File: config.mk
export PLATFORM = asap7
export DESIGN_NAME = telemetry_rx
export DESIGN_NICKNAME = d
export VERILOG_FILES = /design/src/rtl/telemetry_pkg.sv /design/src/rtl/telemetry_rx_uart_rx.sv /design/src/rtl/telemetry_rx.sv
export SDC_FILE = /design/constraint.sdc
export NUM_CORES = 1
export LEC_CHECK = 0
export BUFFER_PORTS_ARGS = -buffer_cell BUFx4_ASAP7_75t_R
export CORE_ASPECT_RATIO = 0.75
export CORE_UTILIZATION = 25
export CORNER = TC
export CTS_CLUSTER_SIZE = 12
export DETAILED_ROUTE_END_ITERATION = 8
export PLACE_DENSITY = 0.42
export SLEW_MARGIN = 10
export SYNTH_ARGS = -nofsm -noshare
export SYNTH_HDL_FRONTEND = slang
export SYNTH_SLANG_ARGS = --single-unit
File: constraint.sdc
# times in ps, capacitances in fF
create_clock -name clk -period 294 [get_ports clk]
set_clock_uncertainty 15 [all_clocks]
set_input_delay 29.4 -clock clk [delete_from_list [all_inputs] [get_ports clk]]
set_output_delay 29.4 -clock clk [all_outputs]
set_load 2 [all_outputs]
File: src/rtl/telemetry_pkg.sv
// Shared constants and state/error encodings for the telemetry receiver.
package telemetry_pkg;

  localparam logic [7:0] SYNC0 = 8'hAA;
  localparam logic [7:0] SYNC1 = 8'h55;

  typedef enum logic [1:0] {
    ERR_NONE  = 2'b00,
    ERR_FRAME = 2'b01,
    ERR_FMT   = 2'b10,
    ERR_TMO   = 2'b11
  } err_code_e;

  typedef enum logic [2:0] {
    PS_HUNT_AA,
    PS_HUNT_55,
    PS_B0,
    PS_B1,
    PS_B2,
    PS_B3,
    PS_B4,
    PS_B5
  } pkt_state_e;

  typedef enum logic [2:0] {
    RX_IDLE,
    RX_START,
    RX_DATA,
    RX_STOP,
    RX_RECOV
  } rx_state_e;

endpackage

File: src/rtl/telemetry_rx_uart_rx.sv
// 8N1 UART byte receiver: RX synchroniser, mid-bit sampling baud counter and byte FSM.
module uart_rx
  import telemetry_pkg::*;
#(
  parameter int BAUD_DIV = 2604
) (
  input  logic       clk,
  input  logic       rst,
  input  logic       RX,
  output logic [7:0] rx_data,
  output logic       rx_rdy,
  output logic       frm_err
);

  localparam logic [15:0] FULL_M1 = 16'(BAUD_DIV - 1);
  localparam logic [15:0] HALF_M1 = 16'(BAUD_DIV / 2 - 1);

  rx_state_e   state_q, state_d;
  logic        sync1_q, sync1_d;
  logic        sync2_q, sync2_d;
  logic        prev_q, prev_d;
  logic [15:0] cnt_q, cnt_d;
  logic [2:0]  bit_q, bit_d;
  logic [7:0]  shift_q, shift_d;
  logic        rdy_q, rdy_d;
  logic        frm_q, frm_d;
  logic        expired;

  always_ff @(posedge clk) begin
    if (rst) begin
      sync1_q <= 1'b1;
      sync2_q <= 1'b1;
      prev_q  <= 1'b1;
      state_q <= RX_IDLE;
      cnt_q   <= '0;
      bit_q   <= '0;
      shift_q <= '0;
      rdy_q   <= 1'b0;
      frm_q   <= 1'b0;
    end else begin
      sync1_q <= sync1_d;
      sync2_q <= sync2_d;
      prev_q  <= prev_d;
      state_q <= state_d;
      cnt_q   <= cnt_d;
      bit_q   <= bit_d;
      shift_q <= shift_d;
      rdy_q   <= rdy_d;
      frm_q   <= frm_d;
    end
  end

  always_comb begin
    sync1_d = RX;
    sync2_d = sync1_q;
    prev_d  = sync2_q;
    state_d = state_q;
    cnt_d   = (cnt_q != 16'd0) ? cnt_q - 16'd1 : cnt_q;
    bit_d   = bit_q;
    shift_d = shift_q;
    rdy_d   = 1'b0;
    frm_d   = 1'b0;
    expired = (cnt_q == 16'd0);

    case (state_q)
      RX_IDLE: begin
        if (prev_q && !sync2_q) begin
          state_d = RX_START;
          cnt_d   = HALF_M1;
        end
      end
      RX_START: begin
        if (expired) begin
          if (!sync2_q) begin
            state_d = RX_DATA;
            cnt_d   = FULL_M1;
            bit_d   = 3'd0;
          end else begin
            state_d = RX_IDLE;
          end
        end
      end
      RX_DATA: begin
        if (expired) begin
          shift_d = {sync2_q, shift_q[7:1]};
          cnt_d   = FULL_M1;
          if (bit_q == 3'd7) begin
            state_d = RX_STOP;
          end else begin
            bit_d = bit_q + 3'd1;
          end
        end
      end
      RX_STOP: begin
        if (expired) begin
          if (sync2_q) begin
            rdy_d   = 1'b1;
            state_d = RX_IDLE;
          end else begin
            frm_d   = 1'b1;
            state_d = RX_RECOV;
            cnt_d   = FULL_M1;
          end
        end
      end
      RX_RECOV: begin
        // Line must stay high for a whole bit before hunting for a new start.
        if (!sync2_q) begin
          cnt_d = FULL_M1;
        end else if (expired) begin
          state_d = RX_IDLE;
        end
      end
      default: state_d = RX_IDLE;
    endcase
  end

  assign rx_data = shift_q;
  assign rx_rdy  = rdy_q;
  assign frm_err = frm_q;

endmodule

File: src/rtl/telemetry_rx.sv
// Telemetry packet receiver: frames AA 55 + six field bytes from the UART and reports errors.
module telemetry_rx
  import telemetry_pkg::*;
#(
  parameter int BAUD_DIV = 2604,
  parameter int TIMEOUT  = 65536
) (
  input  logic        clk,
  input  logic        rst,
  input  logic        RX,
  output logic [11:0] batt,
  output logic [11:0] curr,
  output logic [11:0] torque,
  output logic        pkt_rdy,
  output logic [15:0] pkt_cnt,
  output logic        err,
  output logic [1:0]  err_code
);

  localparam int            GW      = $clog2(TIMEOUT + 1);
  localparam logic [GW-1:0] GAP_MAX = GW'(TIMEOUT);

  logic [7:0] rx_data;
  logic       rx_rdy;
  logic       frm_err;

  uart_rx #(.BAUD_DIV(BAUD_DIV)) u_uart_rx (
    .clk     (clk),
    .rst     (rst),
    .RX      (RX),
    .rx_data (rx_data),
    .rx_rdy  (rx_rdy),
    .frm_err (frm_err)
  );

  pkt_state_e    state_q, state_d;
  logic [GW-1:0] gap_q, gap_d;
  logic [3:0]    hi_q, hi_d;
  logic [11:0]   sh_batt_q, sh_batt_d;
  logic [11:0]   sh_curr_q, sh_curr_d;
  logic [11:0]   batt_q, batt_d;
  logic [11:0]   curr_q, curr_d;
  logic [11:0]   torque_q, torque_d;
  logic          pkt_rdy_q, pkt_rdy_d;
  logic [15:0]   pkt_cnt_q, pkt_cnt_d;
  logic          err_q, err_d;
  err_code_e     err_code_q, err_code_d;

  always_ff @(posedge clk) begin
    if (rst) begin
      state_q    <= PS_HUNT_AA;
      gap_q      <= '0;
      hi_q       <= '0;
      sh_batt_q  <= '0;
      sh_curr_q  <= '0;
      batt_q     <= '0;
      curr_q     <= '0;
      torque_q   <= '0;
      pkt_rdy_q  <= 1'b0;
      pkt_cnt_q  <= '0;
      err_q      <= 1'b0;
      err_code_q <= ERR_NONE;
    end else begin
      state_q    <= state_d;
      gap_q      <= gap_d;
      hi_q       <= hi_d;
      sh_batt_q  <= sh_batt_d;
      sh_curr_q  <= sh_curr_d;
      batt_q     <= batt_d;
      curr_q     <= curr_d;
      torque_q   <= torque_d;
      pkt_rdy_q  <= pkt_rdy_d;
      pkt_cnt_q  <= pkt_cnt_d;
      err_q      <= err_d;
      err_code_q <= err_code_d;
    end
  end

  always_comb begin
    state_d    = state_q;
    gap_d      = (state_q == PS_HUNT_AA || rx_rdy) ? '0 : gap_q + GW'(1);
    hi_d       = hi_q;
    sh_batt_d  = sh_batt_q;
    sh_curr_d  = sh_curr_q;
    batt_d     = batt_q;
    curr_d     = curr_q;
    torque_d   = torque_q;
    pkt_rdy_d  = 1'b0;
    pkt_cnt_d  = pkt_cnt_q;
    err_d      = 1'b0;
    err_code_d = ERR_NONE;

    if (frm_err) begin
      err_d      = 1'b1;
      err_code_d = ERR_FRAME;
      state_d    = PS_HUNT_AA;
      gap_d      = '0;
    end else if (rx_rdy) begin
      case (state_q)
        PS_HUNT_AA: if (rx_data == SYNC0) state_d = PS_HUNT_55;
        PS_HUNT_55: begin
          if (rx_data == SYNC1)      state_d = PS_B0;
          else if (rx_data != SYNC0) state_d = PS_HUNT_AA;
        end
        PS_B0, PS_B2, PS_B4: begin
          if (rx_data[7:4] != 4'h0) begin
            err_d      = 1'b1;
            err_code_d = ERR_FMT;
            state_d    = PS_HUNT_AA;
          end else begin
            hi_d    = rx_data[3:0];
            state_d = (state_q == PS_B0) ? PS_B1 :
                      (state_q == PS_B2) ? PS_B3 : PS_B5;
          end
        end
        PS_B1: begin
          sh_batt_d = {hi_q, rx_data};
          state_d   = PS_B2;
        end
        PS_B3: begin
          sh_curr_d = {hi_q, rx_data};
          state_d   = PS_B4;
        end
        PS_B5: begin
          // All three fields commit together so observers never see a mixed packet.
          batt_d    = sh_batt_q;
          curr_d    = sh_curr_q;
          torque_d  = {hi_q, rx_data};
          pkt_rdy_d = 1'b1;
          pkt_cnt_d = (pkt_cnt_q == 16'hFFFF) ? pkt_cnt_q : pkt_cnt_q + 16'd1;
          state_d   = PS_HUNT_AA;
        end
        default: state_d = PS_HUNT_AA;
      endcase
    end else if (state_q != PS_HUNT_AA && gap_q == GAP_MAX) begin
      err_d      = 1'b1;
      err_code_d = ERR_TMO;
      state_d    = PS_HUNT_AA;
      gap_d      = '0;
    end
  end

  assign batt     = batt_q;
  assign curr     = curr_q;
  assign torque   = torque_q;
  assign pkt_rdy  = pkt_rdy_q;
  assign pkt_cnt  = pkt_cnt_q;
  assign err      = err_q;
  assign err_code = err_code_q;

endmodule

==> results of run 1 <==
## what timing repair did
action | in CTS | in global routing
resized for setup | 2 | 7
hold buffers | 6 | 0
hold endpoints to repair | 8 | 0
pin swaps | 1 | 5
endpoints found under the setup margin | 11 | 23
setup buffers | 0 | 4
## through the flow
| step | hold WS, ps | std cells |
|---|---|---|
| 2_1_floorplan | 24.5 | 708 |
| 3_3_place_gp | 31.0 | 924 |
| 3_5_place_dp | 31.3 | 924 |
| 4_1_cts | 7.53 | 960 |
| 5_1_grt | 9.59 | 964 |
| 6_report | 9.70 | 964 |
## per-layer routing
| layer | vias to the layer above | wire, µm | part of all wire (%) |
|---|---|---|---|
| M7 | - | 0 | 0 |
| M6 | 0 | 0 | 0 |
| M5 | 0 | 36 | 1.9 |
| M4 | 52 | 95 | 5.0 |
| M3 | 202 | 794 | 42 |
| M2 | 3468 | 978 | 51 |
| M1 | 2646 | - | - |
## power by group through the flow
stage               registers [mW]  logic, mW  clock network (mW)
global placement             0.653      0.415                   0
CTS                          0.637      0.419               0.757
floorplan                    0.653      0.329                   0
global route                 0.639      0.449               0.775
finish                       0.637      0.427               0.746
detailed placement           0.653      0.413                   0
## area by class of cell
type	count	area [µm²]	area share (%)
multi-input cells	414	43.2	38.1
well taps	122	3.56	3.14
flip-flops and latches	139	40.5	35.8
repair buffers	145	13.8	12.1
clock inverters	10	1.20	1.05
clock buffers	20	6.15	5.43
inverters	114	5.00	4.41
## kinds of logic after synthesis
kind of cell	after synthesis
flops	139
buf+inv	155
simple gates	248
compound gates	153
xor+xnor	13
## critical path, cell delays in order, from the launching register on
cell and delay [ps]:
DFFHQNx1 52, OR5x1 52, OR5x1 60, OR5x1 52, XNOR2x1 15, AND3x2 28
## sequential cells by signal, indices dropped and copies added (netlist names), 2 cells and up
register	cells
gap_q	17
hi_q	4
torque	12
u_uart_rx.state_q	3
u_uart_rx.bit_q	3
curr	12
u_uart_rx.rx_data	8
sh_curr_q	12
state_q	3
batt	12
sh_batt_q	12
pkt_cnt	16
u_uart_rx.cnt_q	16
err_code	2
## cell usage after synthesis
library cell	number	share of area (%)
NAND2x1	81	7.8
OA211x2	78	10
AND3x2	1	0.11
AND3x1	32	3.1
AO21x1	18	1.7
OAI21x1	13	1.7
DFFHQNx1	139	44
NOR3x1	5	0.88
AND5x1	8	1.0
NOR2x1	18	1.7
AND2x2	19	1.8
OR3x1	20	1.9
NAND3x1	3	0.53
BUFx3	1	0.096
AO22x1	1	0.14
OA21x2	17	1.9
OR4x1	13	1.5
BUFx2	40	3.2
AND4x1	23	2.6
INVx1	114	5.5
XNOR2x1	1	0.19
XOR2x2	4	0.70
OR2x2	18	1.7
AO32x1	1	0.13
AOI211x1	5	0.96
OAI22x1	2	0.32
OR5x1	7	0.89
AOI21x1	16	2.0
AO221x1	1	0.16
XNOR2x2	8	1.4
AO33x2	1	0.16
## worst paths after layout
kind                startpoint                   end  slack [ps]  depth (start not counted)
max reg2reg           gap_q[2]             gap_q[16]           4                          5
min reg2reg  u_uart_rx.sync1_q      u_uart_rx.prev_d          27                          1
max                   gap_q[2]             gap_q[16]           4                          5
min                        rst  u_uart_rx.state_q[0]          10                          5
==> reports/results.tsv, run 1 <==
stage	metric	value	unit
synthesis	synth-compound-area-share	19.1	%
power_and_ir_drop	finalPower	1.81	mW
flow_run	drv_cap	0	
worst_setup_path	critical_path_peak_fanout	4	
synthesis	ys_seq_area_share	44.4	%
route	vias	6368	
sta	setup_viol	0	
grt	grt_util_m2	14.1	%
synthesis	synth_cells	708	
route	drt-pass1-iter-count	4	
clock_tree	clock_sinks	139	
sta	maxSlewHeadroom	71.9	%
placement	dpl_worst_slack	-1.57	ps
outcome	status	complete, no violations	
clock_tree	clk_path_buf_depth	2	
power_and_ir_drop	seq_power_share	35.2	%
power_and_ir_drop	p_int	1.28	mW
final_layout	drive_gt1_share	39.2	%
synthesis	synth-simple-area-share	25.5	%
sta	tightest_slew	89.8	ps
clock_tree	cts_buffers	17	
sta	report.final.slew_viol_count	0	
sta	finalCritPeriodShare	98.5	%
final_layout	nNetsFinal	834	
grt	grt_use_total	5.25	%
final_layout	nFillCells	1687	
route	wl_per_cell	1.98	µm
worst_setup_path	cp-start-kind	register	
route	routed_via_density	6.61	
grt	grt_pass1_wl	2.99	mm
sta	fin_ws	4.33	ps
final_layout	layout_commonest_cell	DFFHQNx1	
clock_tree	cts_tree	built	
final_layout	final_cell_mix	139 x DFFHQNx1, 113 x INVx1, 80 x NAND2x1	
die	die_w	24.1	µm
synthesis	synth_comb_area_leader	simple AND/OR/NAND/NOR gates	
synthesis	synth-seq-cells	139	
placement	place_hpwl	1.34	mm
grt	gr-total-overflow	0	
die	pin_count	59	
die	coreArea	363	µm²
clock_tree	cts-root-buf	BUFx8	
power_and_ir_drop	p_per_area	16000	nW/µm²
sta	max_freq	3.45	GHz
sta	rsz0062_at_grt	yes	
die	dieArea	447	µm²
route	detail-route-antenna-nets	0	
final_layout	utilization	31.2	%
sta	finalHoldViolations	0	
worst_setup_path	end_kind	register	
hold_path	hp-class	primary input to register	
final_layout	areaGrowthSynthToFinish	24.1	%
grt	use_m3	8.76	%
grt	grt_max_degree	53	
power_and_ir_drop	netSwitchingFraction	29.2	%
grt	use_m4	1.70	%
power_and_ir_drop	clkPwrFrac	41.2	%
die	start_util	25.2	%
clock_tree	clk_latency	79	ps
synthesis	yosysWarnings	1	
sta	setup_tns	0	ps
power_and_ir_drop	switchingPower	528	µW
die	core.rowCount	61	
synthesis	syn_area	91.4	µm²
grt	busiest_layer	M2	
final_layout	finish.instance_area	113	µm²
final_layout	n_antenna_cell	0	
clock_tree	clk_pin_slew_worst_paths	12	ps
power_and_ir_drop	ir_drop	5.50	mV
synthesis	synthXorXnorAreaFrac	2.30	%
sta	fin_crit	290	ps
power_and_ir_drop	p_leak	125	nW
placement	place_area	105	µm²
route	drcViolationCount	0	
placement	portBuffers	58	
placement	gp_congestion	0.531	
worst_setup_path	cp.required	343	ps
synthesis	synth_cell_types	31	
route	drtIter0Drc	142	
synthesis	syn-num-nets	711	
grt	grt_pass1_vias	5768	
clock_tree	cts_max_level	4	
synthesis	synthAdderAreaFrac	0	%
worst_setup_path	cp_data_arrival_time	339	ps
power_and_ir_drop	power_frac_comb	23.6	%
worst_setup_path	crit_type	register to register	
die	die_height	18.6	µm
synthesis	syn_area_per_cell	0.129	µm²
route	routed_wl	1.90	mm
Note: power is estimated with default switching activity, not from simulation.
==> run 2: changes to the inputs <==
PLACE_DENSITY = 0.47   (was 0.42)
REMOVE_ABC_BUFFERS = 1   (was not set)
==> run 2 against run 1 <==
  * The flow now finishes with violations (setup timing)
  * Total power increased by 1.1%
  * First-iteration DRC count increased by 4.9%
  * Design area hardly changed
  * Critical path type unchanged
  * Critical endpoint unchanged
  * Largest cell class unchanged
  * Largest power group unchanged
==> reports/results.tsv, run 2 (same netlist as run 1, synthesis figures left out) <==
stage	metric	value	unit	change
outcome	status	finished, violations left		was complete, no violations
outcome	failed_checks	setup timing		
placement	place_hpwl	1.26	mm	was 1.34 mm
die	start_util	25.2	%	unchanged
grt	gr-total-overflow	0		unchanged
final_layout	n_antenna_cell	0		unchanged
clock_tree	clock_sinks	139		unchanged
die	pin_count	59		unchanged
die	core.rowCount	61		unchanged
grt	grt_use_total	4.93	%	was 5.25%
sta	rsz0062_at_grt	yes		unchanged
flow_run	drv_cap	0		unchanged
hold_path	hp-class	primary input to register		unchanged
sta	report.final.slew_viol_count	0		unchanged
clock_tree	cts_tree	built		unchanged
route	routed_via_density	6.54		was 6.61
route	drt-pass1-iter-count	4		unchanged
sta	fin_ws	-0.571	ps	was 4.33 ps
hold_path	hp-start	rst		unchanged
final_layout	areaGrowthSynthToFinish	24.0	%	was 24.1%
clock_tree	cts_max_level	4		unchanged
worst_setup_path	end_kind	register		unchanged
die	die_w	24.1	µm	unchanged
sta	max_freq	3.39	GHz	was 3.45 GHz
worst_setup_path	critPathLaunch	gap_q[2]		unchanged
hold_path	whs_path_depth	4		was 5
placement	gp_congestion	0.528		was 0.531
die	die_height	18.6	µm	unchanged
power_and_ir_drop	ir_drop	5.28	mV	was 5.50 mV
route	wl_per_cell	1.85	µm	was 1.98 µm
final_layout	largest_register_ffs	17		unchanged
grt	grt_pass1_wl	2.83	mm	was 2.99 mm
placement	dpl.cell_count	919		was 924
final_layout	layout_commonest_cell	DFFHQNx1		unchanged
final_layout	final_cell_mix	138 x DFFHQNx1, 113 x INVx1, 80 x NAND2x1		was 139 x DFFHQNx1, 113 x INVx1, 80 x NAND2x1
clock_tree	clk_path_buf_depth	2		unchanged
worst_setup_path	cp.required	342	ps	was 343 ps
worst_setup_path	reg2reg_from	gap_q[2]		unchanged
worst_setup_path	cp_data_arrival_time	343	ps	was 339 ps
placement	portBuffers	58		unchanged
worst_setup_path	crit_type	register to register		unchanged
sta	maxSlewHeadroom	74.3	%	was 71.9%
sta	finalCritPeriodShare	100	%	was 98.5%
power_and_ir_drop	p_per_area	16200	nW/µm²	was 16000 nW/µm²
clock_tree	clk_latency	79	ps	about the same
placement	dpl_worst_slack	-18.6	ps	was -1.57 ps
sta	tightest_slew	82.3	ps	was 89.8 ps
route	detail-route-antenna-nets	0		unchanged
clock_tree	clk_pin_slew_worst_paths	13	ps	was 12 ps
final_layout	layoutNonFillerInstCount	958		was 964
route	drcViolationCount	0		unchanged
final_layout	nNetsFinal	827		was 834
clock_tree	cts-root-buf	BUFx8		unchanged
final_layout	nFillCells	1674		was 1687
worst_setup_path	cp-start-kind	register		unchanged
power_and_ir_drop	p_leak	125	nW	about the same
final_layout	drive_gt1_share	38.5	%	was 39.2%
grt	grt_max_degree	59		was 53
route	routed_wl	1.77	mm	was 1.90 mm
power_and_ir_drop	finalPower	1.83	mW	was 1.81 mW
sta	fin_crit	295	ps	was 290 ps
worst_setup_path	critical_path_peak_fanout	4		unchanged
grt	grt_pass1_vias	5754		was 5768
die	dieArea	447	µm²	unchanged
sta	finalHoldViolations	0		unchanged
die	coreArea	363	µm²	unchanged
clock_tree	cts_buffers	17		unchanged
worst_setup_path	reg2reg_depth	5		unchanged
sta	setup_viol	1		was 0
route	drtIter0Drc	149		was 142
route	vias	6269		was 6368
final_layout	top_register	gap_q		unchanged
[run 2: changes by cell type in the layout (fill, tap and decap cells not counted), moves of 2 or more]
| cell | delta |
|---|---|
| BUFx10 | -2 |
| BUFx6f | -3 |
| BUFx3 | -4 |
| BUFx24 | +2 |
| CKINVDCx5p33 | +2 |
[run 2: final cells by class]
type / instances / area, µm² / share of cell area, %
Clock buffer: 22 / 6.77 / 5.97
Clock inverter: 9 / 1.27 / 1.12
Inverter: 114 / 5.00 / 4.41
Multi-Input combinational cell: 414 / 43.0 / 37.9
Sequential cell: 139 / 40.5 / 35.8
Tap cell: 122 / 3.56 / 3.14
Timing Repair Buffer: 138 / 13.2 / 11.6
[run 2: stage by stage]
stage	instance area [µm²]	TNS (ps)	hold WS, ps	utilization, %
final	113	-0.571	3.72	31.2
after detailed placement	104	-92.4	31.1	28.8
after CTS	113	-2.63	3.95	31.1
after floorplan	88.4	-7027	9.11	-
after global routing	113	-13.6	4.29	31.2
after global placement	104	-103	30.9	28.8
[run 2: routing by layer]
| layer | track usage (%) | wire length, µm | part of all wire, % | vias to the layer above |
|---|---|---|---|---|
| M4 | 1.66 | 97 | 5.5 | 48 |
| M5 | 1.37 | 38 | 2.1 | 0 |
| M7 | 0 | 0 | 0 | - |
| M1 | - | - | - | 2634 |
| M3 | 8.35 | 749 | 42 | 209 |
| M2 | 12.9 | 888 | 50 | 3378 |
| M6 | 0 | 0 | 0 | 0 |
[run 2: power breakdown]
group          leakage, nW  internal (mW)  switching [mW]  total (mW)
Combinational         82.5          0.191           0.219       0.410
Sequential            30.5          0.614          0.0224       0.636
Clock                 11.7          0.508           0.276       0.784
[run 2: worst paths after layout]
path | end | slack (ps)
worst max-delay path | gap_q[16] | -0.6
worst min register to register | u_uart_rx.prev_d | 31
worst min-delay path | u_uart_rx.rx_rdy | 4
worst max register to register | gap_q[16] | -0.6
[run 2: critical path: stages, from the launching register on]
cell and delay [ps]:
DFFHQNx1 53, OR5x1 52, OR5x1 60, OR5x1 55, XNOR2x1 15, AND3x2 28
[run 2: what timing repair did]
action,in CTS,in global routing
setup buffers,1,2
pin swaps,2,7
resized for setup,3,7
hold buffers,5,0
setup endpoints to repair,19,36
endpoints found under the hold margin,7,0
==> run 3: changes to the inputs <==
CELL_PAD_IN_SITES_DETAIL_PLACEMENT = 0   (was not set)
CELL_PAD_IN_SITES_GLOBAL_PLACEMENT = 1   (was not set)
PLACE_DENSITY = 0.54   (was 0.47)
==> run 3 against run 2 <==
  * Critical endpoint unchanged
  * Combinational power is 5% higher
  * Fmax is 1.6% higher
  * The run now ends clean
  * Highest routed layer unchanged
  * Non-clock buffer count is 12 higher
  * Critical path depth stayed put
==> reports/results.tsv, run 3 (same netlist as run 1, synthesis figures left out) <==
stage	metric	value	unit	change
route	routed_via_density	6.57		was 6.54
clock_tree	clk_latency	80	ps	was 79 ps
final_layout	n_antenna_cell	0		unchanged
power_and_ir_drop	p_per_area	16200	nW/µm²	about the same
worst_setup_path	cp-start-kind	register		unchanged
clock_tree	cts_buffers	17		unchanged
route	detail-route-antenna-nets	0		unchanged
route	vias	6377		was 6269
placement	portBuffers	58		unchanged
power_and_ir_drop	p_leak	128	nW	was 125 nW
die	pin_count	59		unchanged
final_layout	drive_gt1_share	39.1	%	was 38.5%
final_layout	layout_commonest_cell	DFFHQNx1		unchanged
power_and_ir_drop	ir_drop	6.61	mV	was 5.28 mV
final_layout	areaGrowthSynthToFinish	25.5	%	was 24.0%
clock_tree	clock_sinks	139		unchanged
final_layout	final_cell_mix	139 x DFFHQNx1, 113 x INVx1, 80 x NAND2x1		was 138 x DFFHQNx1, 113 x INVx1, 80 x NAND2x1
route	routed_wl	1.82	mm	was 1.77 mm
die	dieArea	447	µm²	unchanged
worst_setup_path	r2r-end	gap_q[16]		unchanged
worst_setup_path	reg2reg_from	gap_q[2]		unchanged
worst_setup_path	cp_data_arrival_time	340	ps	was 343 ps
final_layout	utilization	31.6	%	was 31.2%
power_and_ir_drop	finalPower	1.86	mW	was 1.83 mW
placement	gp_congestion	0.549		was 0.528
grt	grt_util_m2	13.3	%	was 12.9%
placement	dpl_worst_slack	-8.41	ps	was -18.6 ps
final_layout	top_register	gap_q		unchanged
final_layout	nNetsFinal	839		was 827
route	drcViolationCount	0		unchanged
sta	rsz0062_at_grt	yes		unchanged
final_layout	largest_register_ffs	17		unchanged
worst_setup_path	crit_type	register to register		unchanged
grt	grt_pass1_vias	5619		was 5754
route	wl_per_cell	1.88	µm	was 1.85 µm
outcome	status	complete, no violations		was finished, violations left
route	drtIter0Drc	140		was 149
grt	use_m4	1.49	%	was 1.66%
hold_path	whs_path_depth	4		unchanged
clock_tree	clk_pin_slew_worst_paths	12	ps	was 13 ps
grt	busiest_layer	M2		unchanged
route	drt-pass1-iter-count	4		unchanged
die	core.rowCount	61		unchanged
sta	report.final.slew_viol_count	0		unchanged
clock_tree	cts_max_level	4		unchanged
hold_path	hp-class	primary input to register		unchanged
worst_setup_path	reg2reg_depth	5		unchanged
placement	place_hpwl	1.28	mm	was 1.26 mm
flow_run	drv_cap	0		unchanged
sta	finalHoldViolations	0		unchanged
sta	fin_crit	290	ps	was 295 ps
clock_tree	cts_tree	built		unchanged
sta	tightest_slew	102	ps	was 82.3 ps
hold_path	holdPathEnd	u_uart_rx.cnt_q[8]		was u_uart_rx.rx_rdy
hold_path	hp-start	rst		unchanged
die	coreArea	363	µm²	unchanged
die	start_util	25.2	%	unchanged
clock_tree	clk_path_buf_depth	2		unchanged
die	die_w	24.1	µm	unchanged
sta	finalCritPeriodShare	98.6	%	was 100%
grt	grt_max_degree	65		was 59
sta	maxSlewHeadroom	68.1	%	was 74.3%
die	die_height	18.6	µm	unchanged
worst_setup_path	r2r_slack	4	ps	was -0.6 ps
sta	fin_ws	3.98	ps	was -0.571 ps
grt	gr-total-overflow	0		unchanged
grt	use_m3	8.38	%	was 8.35%
grt	grt_use_total	4.97	%	was 4.93%
grt	grt_pass1_wl	2.86	mm	was 2.83 mm
worst_setup_path	end_kind	register		unchanged
worst_setup_path	cp.required	344	ps	was 342 ps
worst_setup_path	critical_path_peak_fanout	3		was 4
sta	max_freq	3.45	GHz	was 3.39 GHz
sta	setup_viol	0		was 1
clock_tree	cts-root-buf	BUFx8		unchanged
-- run 3: critical path: stages, from the launching register on --
cell and delay [ps]:
DFFHQNx1 53, OR5x1 53, OR5x1 56, OR5x1 54, XNOR2x1 15, AND3x2 28
-- run 3: worst max path at each step --
stage	startpoint	end	slack, ps
finish	gap_q[2]	gap_q[16]	4
detailed placement	gap_q[3]	gap_q[16]	-8
CTS	gap_q[3]	gap_q[16]	2
floorplan	u_uart_rx.frm_err	pkt_cnt[14]	-171
global route	gap_q[2]	gap_q[16]	-2
global placement	gap_q[3]	gap_q[16]	-8
-- run 3: per-layer routing --
layer  vias up  wire length [µm]
M1        2660                 -
M2        3469               928
M3         196               777
M4          52                79
M5           0                39
M6           0                 0
M7           -                 0
-- run 3: final cells by class --
type,instances,area [µm²]
clock buffers,24,7.04
clock inverters,8,1.18
fillers,1705,248
inverters,114,5.00
multi-input cells,414,42.9
flip-flops and latches,139,40.5
well taps,122,3.56
repair buffers,150,14.4
-- run 3: power by group --
part           internal (mW)  total (mW)  switching [mW]
sequential             0.614       0.636          0.0223
combinational          0.204       0.429           0.224
clock                  0.522       0.799           0.277
total                   1.34        1.86           0.523
-- run 3: metrics by stage --
step | hold slack [ps] | TNS [ps] | std cells | area [µm²]
floorplan | 9.11 | -7027 | 667 | 88.4
global placement | 31.1 | -7.79 | 928 | 105
detailed placement | 31.4 | -11.2 | 928 | 105
CTS | 8.73 | 0 | 966 | 114
global route | 10.2 | -3.19 | 971 | 115
finish | 7.21 | 0 | 971 | 115
-- run 3: timing repair --
action                                  in CTS  in global routing
pin swaps                                    3                  5
hold endpoints to repair                     6                  0
resized for setup                            1                  3
endpoints found under the setup margin      11                 19
hold buffers                                 5                  0
setup buffers                                1                  5
